This run uses the ASAP7 PDK with modified .lib files. The gates' delay, capacitance and power values were changed, so the results differ from those of the original ASAP7. The other PDK files (.lef, .gds, wire RC) are unchanged.

### src/rtl/ks_pluck_loop.sv
// rtl/ks_pluck_loop.sv - Karplus-Strong excitation burst and decaying two-tap loop filter
module ks_pluck_loop #(
    parameter logic [23:0] LFSR_SEED = 24'h00ACE1
) (
    input  logic               lrck,
    input  logic               rst_n,
    input  logic               pluck,
    input  logic [9:0]         delay,
    input  logic [7:0]         decay,
    input  logic [2:0]         level,
    input  logic signed [23:0] fb,
    output logic signed [23:0] out,
    output logic               busy,
    output logic               active
);
    typedef enum logic [1:0] {IDLE, EXCITE, RING} state_t;

    state_t             state;
    state_t             state_next;
    logic               pl_d;
    logic               pl_edge;
    logic [9:0]         cnt;
    logic [9:0]         zc;
    logic [9:0]         bl;
    logic signed [23:0] fb_prev;
    logic [23:0]        lfsr;
    logic               lfsr_bit;
    logic signed [24:0] sum;
    logic signed [23:0] avg;
    logic signed [32:0] prod;
    logic signed [23:0] y;
    logic               y_zero;
    logic               burst_last;

    assign pl_edge    = pluck & ~pl_d;
    assign lfsr_bit   = lfsr[23] ^ lfsr[22] ^ lfsr[21] ^ lfsr[16];
    assign burst_last = (cnt == bl - 10'd1);

    // Both divisions truncate toward zero: bias negatives before the arithmetic shift.
    always_comb begin
        sum    = $signed({fb[23], fb}) + $signed({fb_prev[23], fb_prev});
        avg    = 24'((sum + $signed({24'd0, sum[24]})) >>> 1);
        prod   = avg * $signed({1'b0, decay});
        y      = 24'((prod + $signed({25'd0, prod[32] ? 8'hFF : 8'h00})) >>> 8);
        y_zero = (y == 24'sd0);
    end

    always_comb begin
        state_next = state;
        case (state)
            IDLE:    state_next = IDLE;
            EXCITE:  if (burst_last) state_next = RING;
            RING:    if (y_zero && zc == bl - 10'd1) state_next = IDLE;
            default: state_next = IDLE;
        endcase
        if (pl_edge) state_next = EXCITE;
    end

    always_ff @(posedge lrck) begin
        if (!rst_n) begin
            state   <= IDLE;
            pl_d    <= 1'b1;
            cnt     <= 10'd0;
            zc      <= 10'd0;
            bl      <= 10'd2;
            fb_prev <= 24'sd0;
            lfsr    <= LFSR_SEED;
            out     <= 24'sd0;
            busy    <= 1'b0;
            active  <= 1'b0;
        end else begin
            state   <= state_next;
            pl_d    <= pluck;
            fb_prev <= fb;
            // Flags describe the sample being written to out this cycle.
            busy    <= (state == EXCITE);
            active  <= (state != IDLE);
            case (state)
                EXCITE: begin
                    out  <= $signed(lfsr) >>> level;
                    lfsr <= {lfsr[22:0], lfsr_bit};
                    cnt  <= cnt + 10'd1;
                    zc   <= 10'd0;
                end
                RING: begin
                    out <= y;
                    zc  <= y_zero ? zc + 10'd1 : 10'd0;
                end
                default: out <= 24'sd0;
            endcase
            if (pl_edge) begin
                cnt <= 10'd0;
                zc  <= 10'd0;
                bl  <= (delay < 10'd2) ? 10'd2 : delay;
            end
        end
    end
endmodule

### config.mk
export PLATFORM = asap7
export DESIGN_NAME = ks_pluck_loop
export DESIGN_NICKNAME = d
export VERILOG_FILES = /design/src/rtl/ks_pluck_loop.sv
export SDC_FILE = /design/constraint.sdc
export NUM_CORES = 1
export LEC_CHECK = 0
export ABC_AREA = 0
export ABC_CLOCK_PERIOD_IN_PS = 5330
export BUFFER_PORTS_ARGS = -buffer_cell BUFx2_ASAP7_75t_R
export CORE_ASPECT_RATIO = 1.25
export CORE_MARGIN = 0.5
export CORE_UTILIZATION = 64
export CORNER = WC
export CTS_BUF_LIST = BUFx16f_ASAP7_75t_R
export CTS_CLUSTER_DIAMETER = 10
export DETAILED_ROUTE_END_ITERATION = 8
export PLACE_DENSITY = 0.89
export RECOVER_POWER = 100
export SLEW_MARGIN = 20
export SYNTH_ARGS = -nofsm -noshare
export SYNTH_HDL_FRONTEND = slang
export SYNTH_SLANG_ARGS = --single-unit
export WC_NLDM_LIB_FILES = /design/modified/asap7sc7p5t_AO_RVT_SS_nldm_211120.lib /design/modified/asap7sc7p5t_INVBUF_RVT_SS_nldm_220122.lib /design/modified/asap7sc7p5t_OA_RVT_SS_nldm_211120.lib /design/modified/asap7sc7p5t_SIMPLE_RVT_SS_nldm_211120.lib /design/modified/asap7sc7p5t_SEQ_RVT_SS_nldm_220123.lib
### constraint.sdc
# times in ps, capacitances in fF
create_clock -name lrck -period 5330 [get_ports lrck]
set_clock_uncertainty 10 [all_clocks]
set_input_delay 1066 -clock lrck [delete_from_list [all_inputs] [get_ports lrck]]
set_output_delay 1066 -clock lrck [all_outputs]
set_load 5 [all_outputs]
### asap7_excerpts/config.mk
# Excerpt of asap7/config.mk
# The design's config.mk overrides what is set with ?=.
export DONT_USE_CELLS          = *x1p*_ASAP7* *xp*_ASAP7*
export DONT_USE_CELLS          += SDF* ICG*
export PLACE_DENSITY ?= 0.60
export MIN_ROUTING_LAYER       ?= M2
export MIN_CLK_ROUTING_LAYER   ?= M4
export MAX_ROUTING_LAYER       ?= M7
### asap7_excerpts/tech.lef
# Excerpt of asap7/lef/asap7_tech_1x_201209.lef
LAYER M1
  TYPE ROUTING ;
  DIRECTION VERTICAL ;
  PITCH 0.036 ;
  WIDTH 0.018 ;
END M1
LAYER M2
  TYPE ROUTING ;
  DIRECTION HORIZONTAL ;
  WIDTH 0.018 ;
  PITCH 0.045 0.036 ;
END M2
LAYER M3
  TYPE ROUTING ;
  DIRECTION VERTICAL ;
  PITCH 0.036 ;
  WIDTH 0.018 ;
END M3
LAYER M4
  TYPE ROUTING ;
  DIRECTION HORIZONTAL ;
  PITCH 0.048 ;
  WIDTH 0.024 ;
END M4
LAYER M5
  TYPE ROUTING ;
  DIRECTION VERTICAL ;
  PITCH 0.048 ;
  WIDTH 0.024 ;
END M5
LAYER M6
  TYPE ROUTING ;
  DIRECTION HORIZONTAL ;
  PITCH 0.064 ;
  WIDTH 0.032 ;
END M6
LAYER M7
  TYPE ROUTING ;
  DIRECTION VERTICAL ;
  PITCH 0.064 ;
  WIDTH 0.032 ;
  TYPE ROUTING ;
  DIRECTION VERTICAL ;
END M7
# Excerpt of asap7/lef/asap7sc7p5t_28_R_1x_220121a.lef
SITE asap7sc7p5t
  CLASS CORE ;
  SIZE 0.054 BY 0.270 ;
END asap7sc7p5t
### asap7_excerpts/setRC.tcl
# Excerpt of asap7/setRC.tcl
# Resistance in kohm and capacitance in fF, per um of wire. Final timing uses extracted values instead.
set_layer_rc -layer M2 -resistance 4.62311E-02 -capacitance 1.84542E-01
set_layer_rc -layer M3 -resistance 3.63251E-02 -capacitance 1.53955E-01
set_layer_rc -layer M4 -resistance 2.03083E-02 -capacitance 1.89434E-01
set_layer_rc -layer M5 -resistance 1.93005E-02 -capacitance 1.71593E-01
set_layer_rc -layer M6 -resistance 1.18619E-02 -capacitance 1.76146E-01
set_layer_rc -layer M7 -resistance 1.25311E-02 -capacitance 1.47030E-01
set_wire_rc -signal -resistance 3.23151E-02 -capacitance 1.73323E-01
set_wire_rc -clock -resistance 5.13971E-02 -capacitance 1.44549E-01
### asap7_excerpts/modified/cells.lib
/* modified .lib (not the original values) */
/* Excerpt of the modified library that the flow read. It holds, for a selection of cell families,
   the type with the most total area after synthesis of run 1. It also covers part of the worst
   setup path after layout of run 1. Delay tables are given for some arcs of that path, cut to the
   rows and columns near its slews and loads. Of an arc's conditions, only those that set its delay
   on the path are kept. Further tables are examples, with their first few index points only. All
   files have the units and conditions of the first. Everything else is left out. */
/* /design/modified/asap7sc7p5t_AO_RVT_SS_nldm_211120.lib (modified) */
library (asap7sc7p5t_AO_RVT_SS_nldm_211120) {
  delay_model : table_lookup;
  capacitive_load_unit (1,ff);
  leakage_power_unit : "1pW";
  time_unit : "1ps";
  voltage_unit : "1V";
  nom_voltage : 0.63;
  lu_table_template (delay_template_7x7_x1) {
    variable_1 : input_net_transition;
    variable_2 : total_output_net_capacitance;
  }
  cell (AO21x1_ASAP7_75t_R) {
    area : 0.08748;
    leakage_power () {
      value : 733.962;
    }
    pin (Y) {
      direction : output;
      function : "(A1 * A2) + (B)";
      max_capacitance : 46.08;
    }
    pin (A1) {
      direction : input;
      capacitance : 0.41675;
    }
    pin (A2) {
      direction : input;
      capacitance : 0.427884;
    }
    pin (B) {
      direction : input;
      capacitance : 0.428604;
    }
  }
  cell (AOI21x1_ASAP7_75t_R) {
    area : 0.11664;
    pin (Y) {
      direction : output;
      function : "(!A1 * !B) + (!A2 * !B)";
      max_capacitance : 23.04;
      timing () {
        related_pin : "B";
        timing_sense : negative_unate;
        timing_type : combinational;
        when : "(A1 * !A2)";
        cell_rise (delay_template_7x7_x1) {
          index_1 ("20, 40, 80");
          index_2 ("0.36, 0.72, 1.44");
          values ( \
            "29.3542, 33.5042, 41.607", \
            "36.8259, 42.3032, 52.2142", \
            "46.0711, 53.4939, 66.5571" \
          );
        }
      }
    }
    pin (A1) {
      direction : input;
      capacitance : 0.833855;
    }
    pin (A2) {
      direction : input;
      capacitance : 0.717135;
    }
    pin (B) {
      direction : input;
      capacitance : 0.863743;
    }
  }
}
/* /design/modified/asap7sc7p5t_INVBUF_RVT_SS_nldm_220122.lib (modified) */
library (asap7sc7p5t_INVBUF_RVT_SS_nldm_211120) {
  lu_table_template (delay_template_7x7_x1) {
    variable_1 : input_net_transition;
    variable_2 : total_output_net_capacitance;
  }
  cell (BUFx2_ASAP7_75t_R) {
    area : 0.0729;
    leakage_power () {
      value : 961.809;
    }
    pin (Y) {
      direction : output;
      function : "A";
      max_capacitance : 92.16;
    }
    pin (A) {
      direction : input;
      capacitance : 0.4052;
    }
  }
  cell (BUFx3_ASAP7_75t_R) {
    area : 0.08748;
    pin (Y) {
      direction : output;
      function : "A";
      max_capacitance : 92.16;
      timing () {
        related_pin : "A";
        timing_sense : positive_unate;
        timing_type : combinational;
        cell_fall (delay_template_7x7_x1) {
          index_1 ("40, 80, 160");
          index_2 ("5.76, 11.52");
          values ( \
            "49.765, 60.5613", \
            "61.8241, 72.8616", \
            "77.7765, 89.1062" \
          );
        }
      }
    }
    pin (A) {
      direction : input;
      capacitance : 0.470166;
    }
  }
  cell (INVx1_ASAP7_75t_R) {
    area : 0.04374;
    leakage_power () {
      value : 530.369;
    }
    pin (Y) {
      direction : output;
      function : "!A";
      max_capacitance : 46.08;
      timing () {
        related_pin : "A";
        timing_sense : negative_unate;
        timing_type : combinational;
        cell_fall (delay_template_7x7_x1) {
          index_1 ("40, 80, 160");
          index_2 ("0.72, 1.44");
          values ( \
            "24.2499, 31.7702", \
            "32.7032, 43.5441", \
            "44.2546, 59.2242" \
          );
        }
      }
    }
    pin (A) {
      direction : input;
      capacitance : 0.474588;
    }
  }
}
/* /design/modified/asap7sc7p5t_OA_RVT_SS_nldm_211120.lib (modified) */
library (asap7sc7p5t_OA_RVT_SS_nldm_211120) {
  lu_table_template (delay_template_7x7_x1) {
    variable_1 : input_net_transition;
    variable_2 : total_output_net_capacitance;
  }
  cell (OA211x2_ASAP7_75t_R) {
    area : 0.11664;
    leakage_power () {
      value : 1189.7;
    }
    pin (Y) {
      direction : output;
      function : "(A1 * B * C) + (A2 * B * C)";
      max_capacitance : 92.16;
    }
    pin (A1) {
      direction : input;
      capacitance : 0.475144;
    }
    pin (A2) {
      direction : input;
      capacitance : 0.505473;
    }
    pin (B) {
      direction : input;
      capacitance : 0.383189;
    }
    pin (C) {
      direction : input;
      capacitance : 0.393914;
    }
  }
  cell (OAI22x1_ASAP7_75t_R) {
    area : 0.1458;
    pin (Y) {
      direction : output;
      function : "(!A1 * !A2) + (!B1 * !B2)";
      max_capacitance : 46.08;
      timing () {
        related_pin : "A2";
        timing_sense : negative_unate;
        timing_type : combinational;
        when : "(!A1 * B1 * !B2)";
        cell_fall (delay_template_7x7_x1) {
          index_1 ("80, 160");
          index_2 ("2.88, 5.76");
          values ( \
            "63.9422, 85.7872", \
            "85.0806, 114.823" \
          );
        }
      }
    }
    pin (A1) {
      direction : input;
      capacitance : 1.03569;
    }
    pin (A2) {
      direction : input;
      capacitance : 1.18103;
    }
    pin (B1) {
      direction : input;
      capacitance : 0.945183;
    }
    pin (B2) {
      direction : input;
      capacitance : 1.09039;
    }
  }
}
/* /design/modified/asap7sc7p5t_SIMPLE_RVT_SS_nldm_211120.lib (modified) */
library (asap7sc7p5t_SIMPLE_RVT_SS_nldm_211120) {
  lu_table_template (delay_template_7x7_x1) {
    variable_1 : input_net_transition;
    variable_2 : total_output_net_capacitance;
  }
  power_lut_template (power_template_7x7_x1) {
    variable_1 : input_transition_time;
    variable_2 : total_output_net_capacitance;
  }
  cell (AND2x2_ASAP7_75t_R) {
    area : 0.08748;
    leakage_power () {
      value : 1422.83;
    }
    pin (Y) {
      direction : output;
      function : "(A * B)";
      max_capacitance : 92.16;
      timing () {
        related_pin : "A";
        timing_sense : positive_unate;
        timing_type : combinational;
        cell_fall (delay_template_7x7_x1) {
          index_1 ("20, 40");
          index_2 ("1.44, 2.88");
          values ( \
            "68.7599, 78.1205", \
            "83.3535, 92.679" \
          );
        }
      }
    }
    pin (A) {
      direction : input;
      capacitance : 0.371422;
    }
    pin (B) {
      direction : input;
      capacitance : 0.407022;
    }
  }
  cell (FAx1_ASAP7_75t_R) {
    area : 0.20412;
    leakage_power () {
      value : 1235.85;
    }
    pin (CON) {
      direction : output;
      function : "(!A * !B) + (!A * !CI) + (!B * !CI)";
      max_capacitance : 46.08;
      timing () {
        related_pin : "CI";
        timing_sense : negative_unate;
        timing_type : combinational;
        when : "(!A * B)";
        cell_rise (delay_template_7x7_x1) {
          index_1 ("20, 40");
          index_2 ("1.44, 2.88");
          values ( \
            "79.7503, 115.57", \
            "91.2778, 127.462" \
          );
        }
      }
      internal_power () {
        related_pin : "CI";
        when : "(!A * B)";
        rise_power (power_template_7x7_x1) {
          index_1 ("5, 10, 20");
          index_2 ("0.72, 1.44");
          values ( \
            "0.237845, 0.238692", \
            "0.236395, 0.237858", \
            "0.232712, 0.234535" \
          );
        }
      }
    }
    pin (SN) {
      direction : output;
      function : "(A * B * !CI) + (A * !B * CI) + (!A * B * CI) + (!A * !B * !CI)";
      max_capacitance : 46.08;
    }
    pin (A) {
      direction : input;
      capacitance : 1.69823;
    }
    pin (B) {
      direction : input;
      capacitance : 1.85817;
    }
    pin (CI) {
      direction : input;
      capacitance : 1.41006;
    }
  }
  cell (NAND2x1_ASAP7_75t_R) {
    area : 0.08748;
    leakage_power () {
      value : 346.766;
    }
    pin (Y) {
      direction : output;
      function : "(!A) + (!B)";
      max_capacitance : 46.08;
      timing () {
        related_pin : "A";
        timing_sense : negative_unate;
        timing_type : combinational;
        cell_rise (delay_template_7x7_x1) {
          index_1 ("5, 10, 20");
          index_2 ("0.72, 1.44, 2.88");
          values ( \
            "16.002, 21.076, 31.0102", \
            "17.7597, 22.8772, 32.8527", \
            "21.5415, 26.628, 36.6038" \
          );
        }
      }
    }
    pin (A) {
      direction : input;
      capacitance : 0.702923;
    }
    pin (B) {
      direction : input;
      capacitance : 0.702577;
    }
  }
  cell (NOR2x1_ASAP7_75t_R) {
    area : 0.08748;
    leakage_power () {
      value : 662.74;
    }
    pin (Y) {
      direction : output;
      function : "(!A * !B)";
      max_capacitance : 46.08;
      timing () {
        related_pin : "A";
        timing_sense : negative_unate;
        timing_type : combinational;
        cell_rise (delay_template_7x7_x1) {
          index_1 ("5, 10");
          index_2 ("0.72, 1.44, 2.88");
          values ( \
            "25.2399, 33.6566, 50.3062", \
            "28.194, 36.6731, 53.3912" \
          );
        }
      }
    }
    pin (A) {
      direction : input;
      capacitance : 0.73336;
    }
    pin (B) {
      direction : input;
      capacitance : 0.74541;
    }
  }
  cell (OR3x1_ASAP7_75t_R) {
    area : 0.08748;
    leakage_power () {
      value : 468.679;
    }
    pin (Y) {
      direction : output;
      function : "(A) + (B) + (C)";
      max_capacitance : 46.08;
      timing () {
        related_pin : "A";
        timing_sense : positive_unate;
        timing_type : combinational;
        cell_rise (delay_template_7x7_x1) {
          index_1 ("5, 10");
          index_2 ("0.72, 1.44");
          values ( \
            "20.2133, 25.3341", \
            "22.0458, 27.1917" \
          );
        }
      }
    }
    pin (A) {
      direction : input;
      capacitance : 0.406392;
    }
    pin (B) {
      direction : input;
      capacitance : 0.378068;
    }
    pin (C) {
      direction : input;
      capacitance : 0.378454;
    }
  }
  cell (XNOR2x2_ASAP7_75t_R) {
    area : 0.16038;
    leakage_power () {
      value : 2459.97;
    }
    pin (Y) {
      direction : output;
      function : "(A * B) + (!A * !B)";
      max_capacitance : 92.16;
      internal_power () {
        related_pin : "B";
        when : "!A";
        rise_power (power_template_7x7_x1) {
          index_1 ("5, 10");
          index_2 ("1.44, 2.88, 5.76");
          values ( \
            "0.432678, 0.438851, 0.444827", \
            "0.428719, 0.434762, 0.44076" \
          );
        }
      }
    }
    pin (A) {
      direction : input;
      capacitance : 0.640556;
    }
    pin (B) {
      direction : input;
      capacitance : 0.609742;
    }
  }
  cell (XOR2x2_ASAP7_75t_R) {
    area : 0.16038;
    pin (Y) {
      direction : output;
      function : "(A * !B) + (!A * B)";
      max_capacitance : 92.16;
      timing () {
        related_pin : "B";
        timing_sense : negative_unate;
        timing_type : combinational;
        when : "A";
        cell_fall (delay_template_7x7_x1) {
          index_1 ("20, 40");
          index_2 ("1.44, 2.88");
          values ( \
            "52.34, 57.8202", \
            "57.8032, 63.2864" \
          );
        }
      }
    }
    pin (A) {
      direction : input;
      capacitance : 0.601551;
    }
    pin (B) {
      direction : input;
      capacitance : 0.639821;
    }
  }
}
/* /design/modified/asap7sc7p5t_SEQ_RVT_SS_nldm_220123.lib (modified) */
library (asap7sc7p5t_SEQ_RVT_SS_nldm_220123) {
  lu_table_template (delay_template_7x7) {
    variable_1 : input_net_transition;
    variable_2 : total_output_net_capacitance;
  }
  power_lut_template (passive_power_template_7x1) {
    variable_1 : input_transition_time;
  }
  cell (DFFHQNx1_ASAP7_75t_R) {
    area : 0.2916;
    leakage_power () {
      value : 1763.01;
    }
    pin (QN) {
      direction : output;
      function : "IQN";
      max_capacitance : 46.08;
      timing () {
        related_pin : "CLK";
        timing_sense : non_unate;
        timing_type : rising_edge;
        cell_rise (delay_template_7x7) {
          index_1 ("5, 10, 20");
          index_2 ("0.72, 1.44");
          values ( \
            "97.1398, 107.914", \
            "99.6877, 110.454", \
            "104.877, 115.637" \
          );
        }
      }
    }
    pin (CLK) {
      direction : input;
      capacitance : 0.464504;
      internal_power () {
        when : "(!D * !QN)";
        fall_power (passive_power_template_7x1) {
          index_1 ("5, 10");
          values ( \
            "0.789778, 0.786098" \
          );
        }
      }
    }
    pin (D) {
      direction : input;
      capacitance : 0.545715;
    }
    ff (IQN,IQNN) {
      clocked_on : "CLK";
      next_state : "!D";
    }
  }
}
The following results are with the modified .lib, not the original.
* Use of the excerpt's cells after synthesis of run 1
Instances and area:
- DFFHQNx1 | number 107, total area 31.201 sq um
- FAx1 | number 137, total area 27.964 sq um
- XNOR2x2 | number 136, total area 21.812 sq um
- AND2x2 | number 227, total area 19.858 sq um
- NAND2x1 | number 180, total area 15.746 sq um
- INVx1 | number 322, total area 14.084 sq um
- XOR2x2 | number 66, total area 10.585 sq um
- AO21x1 | number 110, total area 9.623 sq um
- OA211x2 | number 76, total area 8.865 sq um
- BUFx2 | number 112, total area 8.165 sq um
- OR3x1 | number 84, total area 7.348 sq um
- NOR2x1 | number 49, total area 4.287 sq um
- AOI21x1 | number 22, total area 2.566 sq um
- OAI22x1 | number 5, total area 0.729 sq um
- other types (29) | number 485, total area 55.317 sq um
- all cells | number 2118, total area 238.150 sq um

* Slew, load and delay along the final worst setup path of run 1
Extracted parasitics: loads include the wires, and delays are computed at the effective capacitance, not at the whole load.
Start of the path: path kind input to register, arrival at the input port 1066.0 ps
Arc by arc:
- BUFx2 | timing arc A->Y, edges rise->rise, input wire delay 0.0 ps, input slew 0.1 ps, fanout 5, load capacitance 2.86 fF, cell delay 29.8 ps
- XNOR2x2 | timing arc B->Y, edges rise->fall, input wire delay 0.4 ps, input slew 29.0 ps, fanout 3, load capacitance 1.68 fF, cell delay 71.7 ps
- AND2x2 | timing arc A->Y, edges fall->fall, input wire delay 0.1 ps, input slew 24.8 ps, fanout 2, load capacitance 1.22 fF, cell delay 70.8 ps
- AO32x1 | timing arc A3->Y, edges fall->fall, input wire delay 0.1 ps, input slew 28.0 ps, fanout 1, load capacitance 0.68 fF, cell delay 86.4 ps
- AO21x1 | timing arc B->Y, edges fall->fall, input wire delay 0.1 ps, input slew 30.8 ps, fanout 2, load capacitance 1.59 fF, cell delay 73.7 ps
- AO221x1 | timing arc A1->Y, edges fall->fall, input wire delay 0.2 ps, input slew 41.5 ps, fanout 5, load capacitance 3.61 fF, cell delay 119.1 ps
- AOI21x1 | timing arc A2->Y, edges fall->rise, input wire delay 0.6 ps, input slew 84.0 ps, fanout 2, load capacitance 1.25 fF, cell delay 57.8 ps
- INVx1 | timing arc A->Y, edges rise->fall, input wire delay 0.1 ps, input slew 70.6 ps, fanout 1, load capacitance 0.60 fF, cell delay 29.0 ps
- AO21x1 | timing arc A2->Y, edges fall->fall, input wire delay 0.1 ps, input slew 29.9 ps, fanout 1, load capacitance 0.50 fF, cell delay 58.8 ps
- AO32x1 | timing arc A3->Y, edges fall->fall, input wire delay 0.0 ps, input slew 25.0 ps, fanout 1, load capacitance 1.04 fF, cell delay 89.6 ps
- MAJx2 | timing arc C->Y, edges fall->fall, input wire delay 0.1 ps, input slew 37.1 ps, fanout 1, load capacitance 1.46 fF, cell delay 96.4 ps
- FAx1 | timing arc CI->CON, edges fall->rise, input wire delay 0.1 ps, input slew 36.4 ps, fanout 2, load capacitance 2.27 fF, cell delay 109.8 ps
- [... 28 more ...]
- AND4x1 | timing arc A->Y, edges rise->rise, input wire delay 0.3 ps, input slew 78.8 ps, fanout 2, load capacitance 2.06 fF, cell delay 136.3 ps
- OAI22x1 | timing arc A2->Y, edges rise->fall, input wire delay 0.2 ps, input slew 84.9 ps, fanout 8, load capacitance 5.15 fF, cell delay 82.7 ps
- BUFx3 | timing arc A->Y, edges fall->fall, input wire delay 0.3 ps, input slew 99.8 ps, fanout 9, load capacitance 6.33 fF, cell delay 66.7 ps
- AOI211x1 | timing arc A2->Y, edges fall->rise, input wire delay 0.2 ps, input slew 34.3 ps, fanout 4, load capacitance 2.15 fF, cell delay 68.3 ps
- BUFx2 | timing arc A->Y, edges rise->rise, input wire delay 0.1 ps, input slew 127.1 ps, fanout 3, load capacitance 1.81 fF, cell delay 61.1 ps
- BUFx2 | timing arc A->Y, edges rise->rise, input wire delay 0.1 ps, input slew 25.2 ps, fanout 4, load capacitance 3.08 fF, cell delay 40.5 ps
- OA211x2 | timing arc A1->Y, edges rise->rise, input wire delay 0.3 ps, input slew 30.8 ps, fanout 1, load capacitance 0.90 fF, cell delay 61.3 ps
- XOR2x2 | timing arc B->Y, edges rise->fall, input wire delay 0.1 ps, input slew 31.8 ps, fanout 3, load capacitance 2.01 fF, cell delay 57.7 ps
- AOI21x1 | timing arc B->Y, edges fall->rise, input wire delay 0.1 ps, input slew 26.5 ps, fanout 1, load capacitance 0.46 fF, cell delay 33.0 ps
- AND5x1 | timing arc B->Y, edges rise->rise, input wire delay 0.0 ps, input slew 37.4 ps, fanout 2, load capacitance 1.42 fF, cell delay 130.0 ps
- AND5x1 | timing arc B->Y, edges rise->rise, input wire delay 0.2 ps, input slew 67.6 ps, fanout 1, load capacitance 0.65 fF, cell delay 133.2 ps
- AO21x1 | timing arc B->Y, edges rise->rise, input wire delay 0.1 ps, input slew 48.7 ps, fanout 1, load capacitance 0.65 fF, cell delay 54.9 ps
End of the path: arrival time 5243.9 ps, data required time 5358.9 ps, slack 115.0 ps

The following results are with the modified .lib, not the original.
==> impl_metrics.ini, run 1 <==
[outcome]
status = finished, violations left
violations = max-slew violations

[final_layout]
nFillCells = 1699
areaGrowthSynthToFinish_pct = 4.85
drive_above_1_share_pct = 39.3
fin_nets = 2342
antenna_cells = 0

[route]
drt-initial-drc-count = 372
wl_m4_um = 408
dr.pass1.iters = 5
dr_total_vias = 17700
drt-total-wl_mm = 4.69
wl_m2_mm = 1.38
viasPerCell = 7.65
ant_nets = 0
wl_m3_mm = 2.78
drc = 0
wire_per_inst_um = 2.02

[sta]
finalSetupViolCount = 0
drv_slew = 55
fin_crit_ps = 5215
fin_crit_sh_pct = 97.8
timing.fmax_mhz = 192
tightest_slew_ps = 332
hold_viol = 0
fin_ws_ps = 115
relSlewSlack_pct = -3.61

[setup_path]
crit_buf_inv = 8
r2r_start = fb_prev[2]
cp_max_fo = 9
critPathRequiredTime_ps = 5359
path_class = in -> reg
startpoint_type = input port
crit_family = simple AND/OR/NAND/NOR gates
r2r_end = zc[3]
arrival_ps = 5244
r2r_slack_ps = 971
ff2ff_path_depth = 47
end_kind = flop
cpMaxStageDelayCell = FAx1
max_stage_delay_ps = 234

[global_route]
grt_pass1_vias = 16800
busiest_layer = M3
grt-ovfl-total = 0
grt_usage_pct = 13.6
grt_pass1_wl_mm = 7.61
m3_usage_pct = 33.9
grt_max_degree = 67
use_m4_pct = 2.43
grtUsagem2_pct = 26.3

[synthesis]
synth_area_leader_cell = DFFHQNx1
synth-seq-cells = 107
synth_commonest_cells = 322 x INVx1, 227 x AND2x2, 180 x NAND2x1
ys_seq_area_share_pct = 13.1
synthMostInstantiatedCell = INVx1
synth_top_area_share_pct = 13.1
ys_warn_count = 1
netlist_top_cells_area = DFFHQNx1 13%, FAx1 12%, XNOR2x2 9.2%
syn-instance-count = 2118
syn_nets = 2303
synth_ff_type = DFFHQNx1
avgSynthCellArea_um2 = 0.112
syn-cell-area_um2 = 238
async_flop_share_pct = 0
ys_types = 43

[placed_design]
port_buffers = 73
place.gp.congestion = 0.620
dp_hpwl_mm = 3.75
dp_slack_ps = 29.2

[floorplan]
rows = 79
die_h_um = 22.6
initial_utilization_pct = 65.0
dieArea_um2 = 412
core_um2 = 366
io_pins = 74
die_x_um = 18.3

[hold_path]
hold_depth = 2
worstHoldStart = cnt[7]
min_to = cnt[7]
hold_class = reg -> reg

[clock_network]
cts-root-buf = BUFx16f
clockBufferDepth = 2
cts_tree = built
cts_buffers = 9
clkSinkCount = 107
cts.clk_slew.worst_paths_ps = 21
clk_latency_ps = 76
htreeDepth = 3
hold_buffers = 0

[job]
max_cap_violations = 0
## worst min-delay path, cell delays in order, from the launching register on
cell and delay (ps):
DFFHQNx1 120, NAND2x1 21, AND3x1 47
## registers in the layout, summed over array words and instances (netlist names)
register,count
zc,10
state,2
out,24
active,1
pl_d,1
cnt,10
fb_prev,24
lfsr,24
busy,1
bl,10
## placed cells by master, fill, tap and decap left out, drive strengths merged, types with 13 or more instances in the layout
cell type  netlist  routed
NAND2          180     180
NOR2            49      49
OA21            58      58
AOI21           22      22
OR3             84      84
DFFHQN         107     107
AND3           120     120
OAI21           21      21
AO22            15      15
AND4            32      32
OR4             23      23
OR5             19      19
AND2           227     227
BUF            113     150
OR2             62      62
AOI211          20      20
FA             137     137
XOR2            66      66
INV            325     328
XNOR2          136     136
OA211           76      76
AO21           112     112
MAJ             33      33
AND5            13      13
## how the worst max path moves through the flow
stage	from	to	slack, ps	cells past startpoint
after detailed placement	fb[6]	zc[3]	29	48
after global placement	fb[6]	zc[3]	88	44
after global routing	fb[6]	zc[3]	-34	48
final	fb[6]	zc[3]	115	48
after floorplan	fb[6]	zc[3]	250	44
after CTS	fb[6]	zc[3]	109	48
## cell type report
class	count	area, um2	area share, %
multi-input cells	1573	184	73.8
flip-flops and latches	107	31.2	12.5
inverters	325	14.3	5.71
repair buffers	141	10.7	4.28
well taps	158	4.61	1.85
clock buffers	9	2.89	1.16
clock inverters	7	1.66	0.666
## per-stage QoR
step	instances	hold slack [ps]	utilization, %	TNS (ps)	cell area (um2)
after floorplan	2118	140	-	0	238
after global placement	2258	146	66.0	0	242
after detailed placement	2285	149	66.5	0	244
after CTS	2301	150	67.8	0	248
after global routing	2320	158	68.2	-35.9	250
final	2320	152	68.2	0	250
## kinds of logic after synthesis
group | after synthesis | synth area share (%)
simple gates | 825 | 31.7
buf+inv | 438 | 9.48
compound gates | 376 | 18.5
xor+xnor | 202 | 13.6
fa+ha+maj | 170 | 13.6
flops | 107 | 13.1
## per-layer routing
metal	share of wire, %	vias to the layer above
M3	59	1139
M5	2.4	7
M2	29	9710
M4	8.7	131
M6	0.085	0
M1	-	6755
M7	0	-
## timing repair
item,CTS,global route
setup buffers,0,5
gates resized for setup,0,1
endpoints found under the setup margin,0,10
Power of run 1 is left out: the tool's default activity adds up to more than one toggle a clock period on the data nets, which glitch-free logic cannot reach.
==> run 2: changes to the inputs <==
==> constraint.sdc (replaced) <==
# times in ps, capacitances in fF
create_clock -name lrck -period 5330 [get_ports lrck]
set_clock_uncertainty 10 [all_clocks]
set_input_delay 533 -clock lrck [delete_from_list [all_inputs] [get_ports lrck]]
set_output_delay 533 -clock lrck [all_outputs]
set_load 5 [all_outputs]
The following results are with the modified .lib, not the original.
==> impl_metrics.ini, run 2 (same netlist as run 1, synthesis figures left out) <==
[floorplan]
dieArea_um2 = 412
die_x_um = 18.3
initial_utilization_pct = 65.0
core_um2 = 366
die_h_um = 22.6
io_pins = 74
rows = 79

[clock_network]
cts_tree = built
cts-resized-gates = 0
cts.clk_slew.worst_paths_ps = 20
cts-root-buf = BUFx16f
clkSinkCount = 107
clockBufferDepth = 2
clk_latency_ps = 77
htreeDepth = 3
hold_buffers = 0
post-cts-setup-buffers = 0
cts_buffers = 9

[outcome]
violations = max-slew violations
status = finished, violations left

[final_layout]
seq_area_um2 = 31.2
layout_common_cells = 323 x INVx1, 227 x AND2x2, 180 x NAND2x1, 137 x FAx1, 136 x XNOR2x2
stdcell_area_um2 = 248
reg_top3 = fb_prev: 24 flops, lfsr: 24 flops, out: 24 flops
nFillCells = 1673
antenna_cells = 0
drive_above_1_share_pct = 39.0
multiInputGateArea_um2 = 184
final_common_cell = INVx1
areaGrowthSynthToFinish_pct = 4.29
fin_nets = 2337
fin_cells = 2314

[placed_design]
place.gp.congestion = 0.600
dpl_cell_area_um2 = 243
dp_hpwl_mm = 3.69
place_inst = 2278
port_buffers = 73

[setup_path]
crit_start = fb[6]
arrival_ps = 4941
cp_max_fo = 13
crit_buf_inv = 7
startpoint_type = input port
path_class = in -> reg
cpMaxStageDelayCell = FAx1
max_stage_delay_ps = 252
end_kind = flop
critPathRequiredTime_ps = 5360
r2r_start = fb_prev[2]
crit_family = simple AND/OR/NAND/NOR gates

[sta]
whs_ps = 147
fin_crit_sh_pct = 92.2
setup_tns_ps = 0
grt_setup_unrepaired = no
fin_crit_ps = 4912
tightest_slew_ps = 340
timing.fmax_mhz = 204
drv_slew = 68
relSlewSlack_pct = -6.36
hold_viol = 0
finalSetupViolCount = 0

[hold_path]
hold_class = reg -> reg
worstHoldStart = cnt[7]

[route]
drt-initial-drc-count = 468
drt-total-wl_mm = 4.54
wire_per_inst_um = 1.96
dr.pass1.iters = 4
dr_total_vias = 17500
viasPerCell = 7.56
ant_nets = 0
drc = 0

[global_route]
grt-ovfl-total = 0
grt_pass1_wl_mm = 7.53
grt_pass1_vias = 16800
grt_usage_pct = 13.6
grt_max_degree = 68

[job]
max_cap_violations = 0
==> run 2: changes by cell type in the layout (fill, tap and decap cells not counted), sizes merged <==
cell / before / now
INV: 328 / 329
BUF: 150 / 145
CKINVDC: 4 / 2
==> run 2: worst paths after layout <==
| check | cells after the start | to | slack (ps) |
|---|---|---|---|
| max | 46 | zc[3] | 418 |
| min | 2 | cnt[7] | 147 |
| max reg2reg | 45 | zc[3] | 736 |
| min reg2reg | 2 | cnt[7] | 147 |
==> run 2: per-stage QoR <==
step	setup slack [ps]	util, %
final	418	67.8
after floorplan	783	-
after CTS	484	67.4
after global routing	247	67.8
after global placement	506	65.9
after detailed placement	409	66.4
==> run 2: routing by layer <==
layer  track usage, %  vias to the layer above  wire (um)
M2               26.7                     9686       1390
M4               2.04                       86        375
M1                  -                     6741          -
M7                  0                        -          0
M5               2.78                        0        103
M3               33.3                      990       2670
M6                  0                        0          0
==> run 2: area by class of cell <==
cell class	count	area share (%)
inverters	325	5.74
clock inverters	6	0.393
multi-input cells	1573	74.2
flip-flops and latches	107	12.6
well taps	158	1.86
clock buffers	9	1.16
repair buffers	136	4.12
==> run 2: worst min-delay path, stage by stage (launching register included) <==
cell and delay [ps]:
DFFHQNx1 116, NAND2x1 20, AND3x1 47
Power of run 2 is left out for the same reason.
==> run 3: changes to the inputs <==
--- a/config.mk
+++ b/config.mk
@@ -8,9 +8,11 @@
 export ABC_AREA = 0
 export ABC_CLOCK_PERIOD_IN_PS = 5330
 export BUFFER_PORTS_ARGS = -buffer_cell BUFx2_ASAP7_75t_R
+export CELL_PAD_IN_SITES_DETAIL_PLACEMENT = 0
+export CELL_PAD_IN_SITES_GLOBAL_PLACEMENT = 1
 export CORE_ASPECT_RATIO = 1.25
 export CORE_MARGIN = 0.5
-export CORE_UTILIZATION = 64
+export CORE_UTILIZATION = 50
 export CORNER = WC
 export CTS_BUF_LIST = BUFx16f_ASAP7_75t_R
 export CTS_CLUSTER_DIAMETER = 10
The following results are with the modified .lib, not the original.
==> impl_metrics.ini, run 3 (same netlist as run 1, synthesis figures left out) <==
[outcome]
status = finished, final reports clean

[placed_design]
place.gp.congestion = 0.565
port_buffers = 73
dp_slack_ps = 344
dp_hpwl_mm = 3.71

[route]
wl_m4_um = 285
drt-total-wl_mm = 4.52
wire_per_inst_um = 1.94
wl_m2_mm = 1.59
ant_nets = 0
drc = 0
viasPerCell = 7.24
dr.pass1.iters = 7
wl_m3_mm = 2.58
drt-initial-drc-count = 406
dr_total_vias = 16900

[floorplan]
die_x_um = 20.5
initial_utilization_pct = 50.4
io_pins = 74
dieArea_um2 = 521
core_um2 = 472
rows = 90
die_h_um = 25.4

[setup_path]
cp_max_fo = 16
critPathRequiredTime_ps = 5362
path_class = in -> reg
end_kind = flop
cpMaxStageDelayCell = FAx1
arrival_ps = 4959
r2r_slack_ps = 716
max_stage_delay_ps = 248
crit_family = simple AND/OR/NAND/NOR gates
crit_buf_inv = 4
startpoint_type = input port

[global_route]
grt-ovfl-total = 0
grt_max_degree = 67
grt_pass1_wl_mm = 7.53
grt_usage_pct = 10.7
grt_pass1_vias = 16400

[sta]
setup_tns_ps = 0
finalSetupViolCount = 0
whs_ps = 146
timing.fmax_mhz = 203
grt_setup_unrepaired = no
fin_crit_ps = 4927
fin_crit_sh_pct = 92.4
drv_slew = 0
hold_viol = 0
relSlewSlack_pct = 25.3
fin_ws_ps = 403
tightest_slew_ps = 239

[final_layout]
fin_nets = 2332
final_util_pct = 52.8
nFillCells = 2452
multiInputGateArea_um2 = 184
final_common_cell = INVx1
reg_top3 = fb_prev: 24 flops, lfsr: 24 flops, out: 24 flops
areaGrowthSynthToFinish_pct = 4.79
layout_common_cells = 322 x INVx1, 227 x AND2x2, 180 x NAND2x1, 137 x FAx1, 136 x XNOR2x2
seq_area_um2 = 31.2
antenna_cells = 0
drive_above_1_share_pct = 39.0

[clock_network]
cts-root-buf = BUFx16f
clockBufferDepth = 2
hold_buffers = 0
clk_latency_ps = 78
cts_tree = built
cts-resized-gates = 0
clkSinkCount = 107
cts.clk_slew.worst_paths_ps = 22
htreeDepth = 3
post-cts-setup-buffers = 0
cts_buffers = 9

[job]
max_cap_violations = 0

[hold_path]
hold_class = reg -> reg
==> run 3: cell count changes in the layout (fill, tap and decap cells not counted), sizes merged <==
cell / before / now
INV: 329 / 327
BUF: 145 / 140
CKINVDC: 2 / 5
==> run 3: worst reg2reg max path: cells and delay by family (launching register included) <==
| family | cells | stage delay, ps |
|---|---|---|
| AND/OR/NAND/NOR | 20 | 2134 |
| buffers and inverters | 4 | 183 |
| flip-flops | 1 | 149 |
| XOR/XNOR | 1 | 64 |
| adder cells (fa/ha/maj) | 7 | 1170 |
| AO/OA/AOI/OAI | 10 | 871 |
==> run 3: path summary, 6_finish.rpt <==
kind              start      to  depth (start not counted)
max               fb[6]   zc[3]                         43
min              cnt[7]  cnt[7]                          2
max reg2reg  fb_prev[2]   zc[3]                         42
min reg2reg      cnt[7]  cnt[7]                          2
==> run 3: cell type report <==
cell class | count | share of cell area [%]
Timing Repair Buffer | 131 | 3.94
Inverter | 325 | 5.71
Multi-Input combinational cell | 1573 | 73.8
Clock inverter | 7 | 0.771
Tap cell | 180 | 2.10
Clock buffer | 9 | 1.16
Sequential cell | 107 | 12.5
==> run 3: routing by layer <==
| layer | share of wire (%) | vias up | track usage [%] |
|---|---|---|---|
| M7 | 0 | - | 0 |
| M6 | 0 | 0 | 0 |
| M5 | 1.3 | 0 | 1.77 |
| M4 | 6.3 | 31 | 1.62 |
| M3 | 57 | 706 | 25.3 |
| M2 | 35 | 9415 | 22.3 |
| M1 | - | 6738 | - |
==> run 3: stage by stage <==
| stage | std cells | instance area, um2 |
|---|---|---|
| final | 2332 | 250 |
| after global routing | 2332 | 250 |
| after CTS | 2318 | 249 |
| after detailed placement | 2302 | 244 |
| after global placement | 2277 | 242 |
| after floorplan | 2118 | 238 |
Power of run 3 is left out for the same reason.
